[src/rtl/pipe_stage.sv]
// Pipeline register between two core stages; loads, holds or bubbles its bundle
// according to the global hazard code and this instance's stage position.
module pipe_stage #(
   parameter int                        STAGE       = 1,
   parameter int unsigned               WIDTH       = 32,
   parameter logic [WIDTH-1:0]          FLUSH_VALUE = '0
) (
   input  logic             clk,
   input  logic             rst,
   input  logic [3:0]       hazard_signal,
   input  logic [WIDTH-1:0] in_data,
   output logic [WIDTH-1:0] out_data
);

   localparam int STAGE_ID  = 1;
   localparam int STAGE_EX  = 2;

   localparam logic [3:0] HS_DN       = 4'd0;
   localparam logic [3:0] STALL_EARLY = 4'd1;
   localparam logic [3:0] FLUSH_EARLY = 4'd2;
   localparam logic [3:0] STALL_MMU   = 4'd3;
   localparam logic [3:0] FLUSH_ALL   = 4'd4;

   // Stage role flags; any stage outside IF/ID and ID/EX behaves as a late stage
   localparam bit IS_ID = (STAGE == STAGE_ID);
   localparam bit IS_EX = (STAGE == STAGE_EX);

   logic [WIDTH-1:0] data_q;
   logic [WIDTH-1:0] data_d;

   always_ff @(posedge clk or posedge rst) begin
      if (rst) begin
         data_q <= FLUSH_VALUE;
      end else begin
         data_q <= data_d;
      end
   end

   // Next-value select; unknown codes fall through to a normal load
   always_comb begin
      data_d = in_data;
      case (hazard_signal)
         HS_DN:     data_d = in_data;
         FLUSH_ALL: data_d = FLUSH_VALUE;
         STALL_MMU: data_d = data_q;
         STALL_EARLY: begin
            if (IS_ID) begin
               data_d = data_q;
            end else if (IS_EX) begin
               data_d = FLUSH_VALUE;
            end
         end
         FLUSH_EARLY: begin
            if (IS_ID) begin
               data_d = FLUSH_VALUE;
            end
         end
         default:   data_d = in_data;
      endcase
   end

   assign out_data = data_q;

endmodule

[config.mk]
export PLATFORM = ihp-sg13g2
export DESIGN_NAME = pipe_stage
export DESIGN_NICKNAME = d
export VERILOG_FILES = /design/src/rtl/pipe_stage.sv
export SDC_FILE = /design/constraint.sdc
export NUM_CORES = 1
export LEC_CHECK = 0
export BUFFER_PORTS_ARGS = -buffer_cell sg13g2_buf_4
export CAP_MARGIN = 20
export CORE_MARGIN = 20
export CORE_UTILIZATION = 44
export CTS_CLUSTER_SIZE = 6
export DETAILED_ROUTE_END_ITERATION = 12
export GPL_TIMING_DRIVEN = 0
export PLACE_DENSITY = 0.77
export SYNTH_ARGS = -nofsm -noshare
export SYNTH_HDL_FRONTEND = slang
export SYNTH_SLANG_ARGS = --single-unit
[constraint.sdc]
create_clock -name clk -period 0.9 [get_ports clk]
set_input_delay 0.135 -clock clk [delete_from_list [all_inputs] [get_ports clk]]
set_output_delay 0.135 -clock clk [all_outputs]
set_load 0.03 [all_outputs]
==> impl_metrics.yaml, run 1 <==
placement:
  post-place-ws_ns: -0.216
  dpl.hpwl_microns: 6480
  gp_congestion: 0.554
  port-buffer-count: 68
global_route:
  grt_util_all_layers: 0.0801
  grt_antenna_before_repair: 0
  grt_start_max_net_pins: 9
  grt_pass1_vias: 1616
  grt_pass1_wl_microns: 12200
  overflow: 0
layout:
  largest_reg_flops: 32
  final_cell_mix: "buf_4 (78), o21ai_1 (64), a22oi_1 (32), dfrbpq_1 (32), buf_1 (28)"
  drive_gt1_frac: 0.360
  final_common_cell: "buf_4"
  post-route-util: 0.683
  diodes: 0
  area_delta_synth_final_pct: 46.0
  nFillCells: 294
  final_nets: 290
synthesis:
  yosysWarnings: 1
  syn_area_per_cell_sq_um: 18.7
  synth.ff_latch_count: 32
  syn-cell-area_sq_um: 2800
  synth.top_cell.area_share: 0.560
  yosys.area.top_type: "dfrbpq_1"
  ys_seq_area_frac: 0.560
  synth_cell_types: 12
  syn_inst: 150
  synth_fp_nets: 188
  synth.area.top_cells: "dfrbpq_1 (56%), o21ai_1 (21%), a22oi_1 (12%), buf_8 (5.9%), buf_1 (1.8%)"
clock_tree:
  cts_made_buffers: 9
  root_buffer: "buf_4"
  worstSkewPairLatency_ns: 0.22
  cts_buffer_depth: 2
  path_clk_slew_ns: 0.04
  holdBufCountCts: 0
  cts_tree: "built"
  htreeDepth: 3
  cts.sinks: 32
worst_setup_path:
  ff2ff_path_depth: 2
  crit_path_top_delay_cell: "buf_1"
  endpoint_kind: "flop"
  slowest_delay_ns: 0.19
  worstPathArrival_ns: 0.91
  required_ns: 0.99
  path_cells: "buf_4 > nor3_2 > buf_2 > buf_8 > buf_1 > o21ai_1 > o21ai_1"
  crit_type: "primary input to flop"
  critPathMostFrequentCell: "o21ai_1"
  cp_max_fo: 8
  start_kind: "primary input"
sta:
  relSlewSlack: 0.908
  final_max_slew_viol_count: 0
  setup_ws_ns: 0.0775
  whs_ns: 0.0814
  post-route-period-util: 0.914
  max_freq_mhz: 1220
  worstMarginPinSlew_ns: 0.231
  layout_min_cycle_time_ns: 0.822
  rsz0062_at_grt: "no"
  finClkSkew_ns: 0
  hold_viol: 0
  fanout_violations: 0
  setup_viol: 0
route:
  vias: 1704
  dr.pass1.iters: 4
  antenna_left: 0
  drc: 0
  wl_per_cell_microns: 32.1
  vias_per_cell: 6.82
  drt_wl_total_microns: 8030
  drt_iter0_markers: 138
job:
  max_cap_violations: 0
floorplanning:
  dieHeight_microns: 120
  die_x_microns: 120
  tapCellCount: 0
  ios: 70
  start_util: 0.468
  coreArea_sq_um: 5990
  dieArea_sq_um: 14300
  row_count: 20
power_and_ir_drop:
  peakVddDrop_uv: 9010
  power_density_nw_per_um2: 841
  p_leak_nw: 154
min_path:
  hold_path.class: "primary input to flop"
  whs_path_depth: 3
outcome:
  status: "completed"
-- stage by stage --
step / power, mW / setup TNS (ns) / std cells / instance area (sq um)
after floorplan: 2.41 / 0 / 150 / 2800
after global placement: 2.71 / -7.42 / 218 / 3790
after detailed placement: 2.76 / -5.73 / 238 / 3930
after CTS: 3.45 / 0 / 247 / 4060
after global routing: 3.56 / 0 / 250 / 4090
final: 3.44 / 0 / 250 / 4090
-- path summary, 6_finish.rpt --
kind,startpoint,to,slack (ns)
min reg2reg,out_data[21],out_data[21],0.34
max in group asynchronous,rst,out_data[18],0.14
max,hazard_signal[0],out_data[27],0.08
max reg2reg,out_data[6],out_data[6],0.36
min,in_data[12],out_data[12],0.08
min in group asynchronous,rst,out_data[20],0.29
-- cell usage after synthesis --
cell / instances
dfrbpq_1: 32
nor3_2: 1
buf_2: 1
a21o_1: 1
buf_4: 1
a22oi_1: 32
nor2_2: 1
inv_1: 2
dlygate4sd1_1: 1
buf_8: 7
o21ai_1: 64
buf_1: 7
-- what timing repair did --
action,4_1_cts,5_1_grt
gates resized for setup,0,1
setup endpoints to repair,0,12
setup buffers,0,3
-- power breakdown --
part           switching [mW]  internal [mW]  total (mW)
registers              0.0505           2.04        2.09
logic                   0.352          0.305       0.658
clock network           0.326          0.365       0.690
total                   0.728           2.71        3.44
-- critical path: cells and delay by family --
kind            cells  cell delay (ns)
buf+inv             4             0.46
compound gates      2             0.17
simple gates        1             0.14
-- cells by family after synthesis --
| group | after synthesis | synth area share |
|---|---|---|
| compound gates | 97 | 0.336 |
| buf+inv | 19 | 0.0946 |
| flops | 32 | 0.560 |
| simple gates | 2 | 0.00972 |
-- layout make-up --
cell class                      instances  area, sq um  area share
Buffer                                 17          254      0.0621
Clock buffer                            9          131      0.0319
Inverter                                2         10.9     0.00266
Multi-Input combinational cell         99          969       0.237
Sequential cell                        32         1570       0.383
Timing Repair Buffer                   91         1160       0.283
-- routing by layer --
metal   routed length (microns)  track usage  part of all wire
Metal2                     4210        0.221              0.52
Metal3                     3420        0.114              0.43
Metal4                      396            0             0.049
Metal5                        0            0                 0
Note: power is estimated with default switching activity, not from simulation.
==> inputs of run 2 (changes only) <==
Settings changed: CTS_CLUSTER_SIZE 6 to default, MAX_ROUTING_LAYER from default to Metal4, REMOVE_ABC_BUFFERS from default to 1.
==> impl_metrics.yaml, run 2 (synthesis gave the netlist of run 1 again) <==
layout:
  multiInputGateArea_sq_um: 969
  drive_gt1_frac: 0.388
  largest_reg_flops: 32
  nFillCells: 308
  area_delta_synth_final_pct: 40.1
  final_nets: 280
  final_cell_mix: "buf_4 (80), o21ai_1 (64), a22oi_1 (32), dfrbpq_1 (32), buf_1 (16)"
  final_common_cell: "buf_4"
  regArea_sq_um: 1570
  diodes: 0
power_and_ir_drop:
  power_density_nw_per_um2: 867
  sequentialPowerShare: 0.615
  peakVddDrop_uv: 5200
  internal_power_mw: 2.69
  clkPwrFrac: 0.203
  p_sw_frac: 0.210
  p_leak_nw: 160
  combPwrFrac: 0.182
  total_power_mw: 3.40
  switching_power_uw: 714
global_route:
  grt.metal4_usage: 0.00169
  top_usage_layer: "Metal2"
  overflow: 0
  grt_pass1_wl_microns: 11400
  grt_pass1_vias: 1607
  grt_antenna_before_repair: 0
  grt_start_max_net_pins: 9
  grt_util_all_layers: 0.105
  gr-usage-metal2: 0.199
  grt_use_metal3: 0.112
worst_setup_path:
  crit_family: "buffers and inverters"
  ff2ff_setup_slack_ns: 0.39
  path_buf_inv: 5
  critPathMostFrequentCell: "buf_1"
  cp_max_fo: 8
  worstPathArrival_ns: 0.87
  crit_type: "primary input to async pin"
  required_ns: 0.93
  crit_path_top_delay_cell: "buf_1"
  endpoint_kind: "async pin"
  start_kind: "primary input"
  path_cells: "buf_4 > inv_1 > buf_1 > buf_1 > buf_1"
  slowest_delay_ns: 0.27
clock_tree:
  cts.sinks: 32
  cts_buffer_depth: 2
  cts_setup_buffers: 0
  htreeDepth: 3
  path_clk_slew_ns: 0.04
  worstSkewPairLatency_ns: 0.22
  cts_tree: "built"
  root_buffer: "buf_4"
  cts_made_buffers: 9
floorplanning:
  row_count: 20
  tapCellCount: 0
  ios: 70
  dieHeight_microns: 120
  start_util: 0.468
  die_x_microns: 120
  dieArea_sq_um: 14300
  coreArea_sq_um: 5990
route:
  drc: 0
  antenna_left: 0
  vias: 1586
  drt_iter0_markers: 77
  drt_wl_total_microns: 7640
  vias_per_cell: 6.61
  dr.pass1.iters: 4
  wl_per_cell_microns: 31.8
sta:
  finClkSkew_ns: 0
  worstMarginPinSlew_ns: 0.230
  post-route-period-util: 0.934
  layout_min_cycle_time_ns: 0.840
  rsz0062_at_grt: "no"
  relSlewSlack: 0.908
  fanout_violations: 0
  setup_viol: 0
  final_max_slew_viol_count: 0
  max_freq_mhz: 1190
  whs_ns: 0.0893
  hold_viol: 0
placement:
  port-buffer-count: 69
  dpl.hpwl_microns: 6050
  gp_congestion: 0.732
job:
  max_cap_violations: 0
min_path:
  hold_path.class: "primary input to flop"
outcome:
  status: "completed"
run 2: cell count changes in the layout (fill, tap and decap cells not counted):
| cell | before | now |
|---|---|---|
| dlygate4sd1_1 | 1 | 0 |
| buf_2 | 3 | 11 |
| buf_4 | 78 | 80 |
| buf_1 | 28 | 16 |
| buf_8 | 7 | 0 |
run 2: final cells by class:
cell class	count	area share
clock buffers	9	0.0333
flip-flops and latches	32	0.399
multi-input cells	99	0.247
inverters	2	0.00277
repair buffers	98	0.318
run 2: path summary, 6_finish.rpt:
path / from / end / cells after the start
min: in_data[0] / out_data[0] / 3
min in group asynchronous: rst / out_data[3] / 3
max reg2reg: out_data[30] / out_data[30] / 2
max: rst / out_data[27] / 5
min reg2reg: out_data[7] / out_data[7] / 2
max in group clk: hazard_signal[2] / out_data[5] / 7
run 2: power by group through the flow:
stage / logic, mW / clock network (mW) / registers [mW]
after detailed placement: 0.612 / 0 / 2.11
after CTS: 0.623 / 0.701 / 2.09
after global placement: 0.567 / 0 / 2.11
final: 0.620 / 0.690 / 2.09
after floorplan: 0.137 / 0 / 2.22
after global routing: 0.662 / 0.772 / 2.10
run 2: worst register-to-register path, stage by stage (launching register included):
cell,delay [ns]
dfrbpq_1,0.20
a22oi_1,0.07
o21ai_1,0.11
run 2: timing repair:
action,4_1_cts,5_1_grt
hold buffers,0,0
endpoints found under the setup margin,17,7
resized for setup,14,1
run 2: metrics by stage:
step / cells / utilization / instance area (sq um) / setup TNS, ns / setup slack (ns)
finish: 240 / 0.655 / 3920 / 0 / 0.0598
global route: 240 / 0.655 / 3920 / 0 / 0.00306
CTS: 240 / 0.655 / 3920 / 0 / 0.0390
detailed placement: 232 / 0.629 / 3770 / -11.84 / -0.428
global placement: 202 / 0.593 / 3550 / -26.50 / -0.582
floorplan: 133 / - / 2550 / -3.61 / -0.113
run 2: layer usage:
layer   share of wire  routed length [microns]
Metal2           0.51                     3930
Metal3           0.45                     3470
Metal5              0                        0
Metal4          0.032                      244
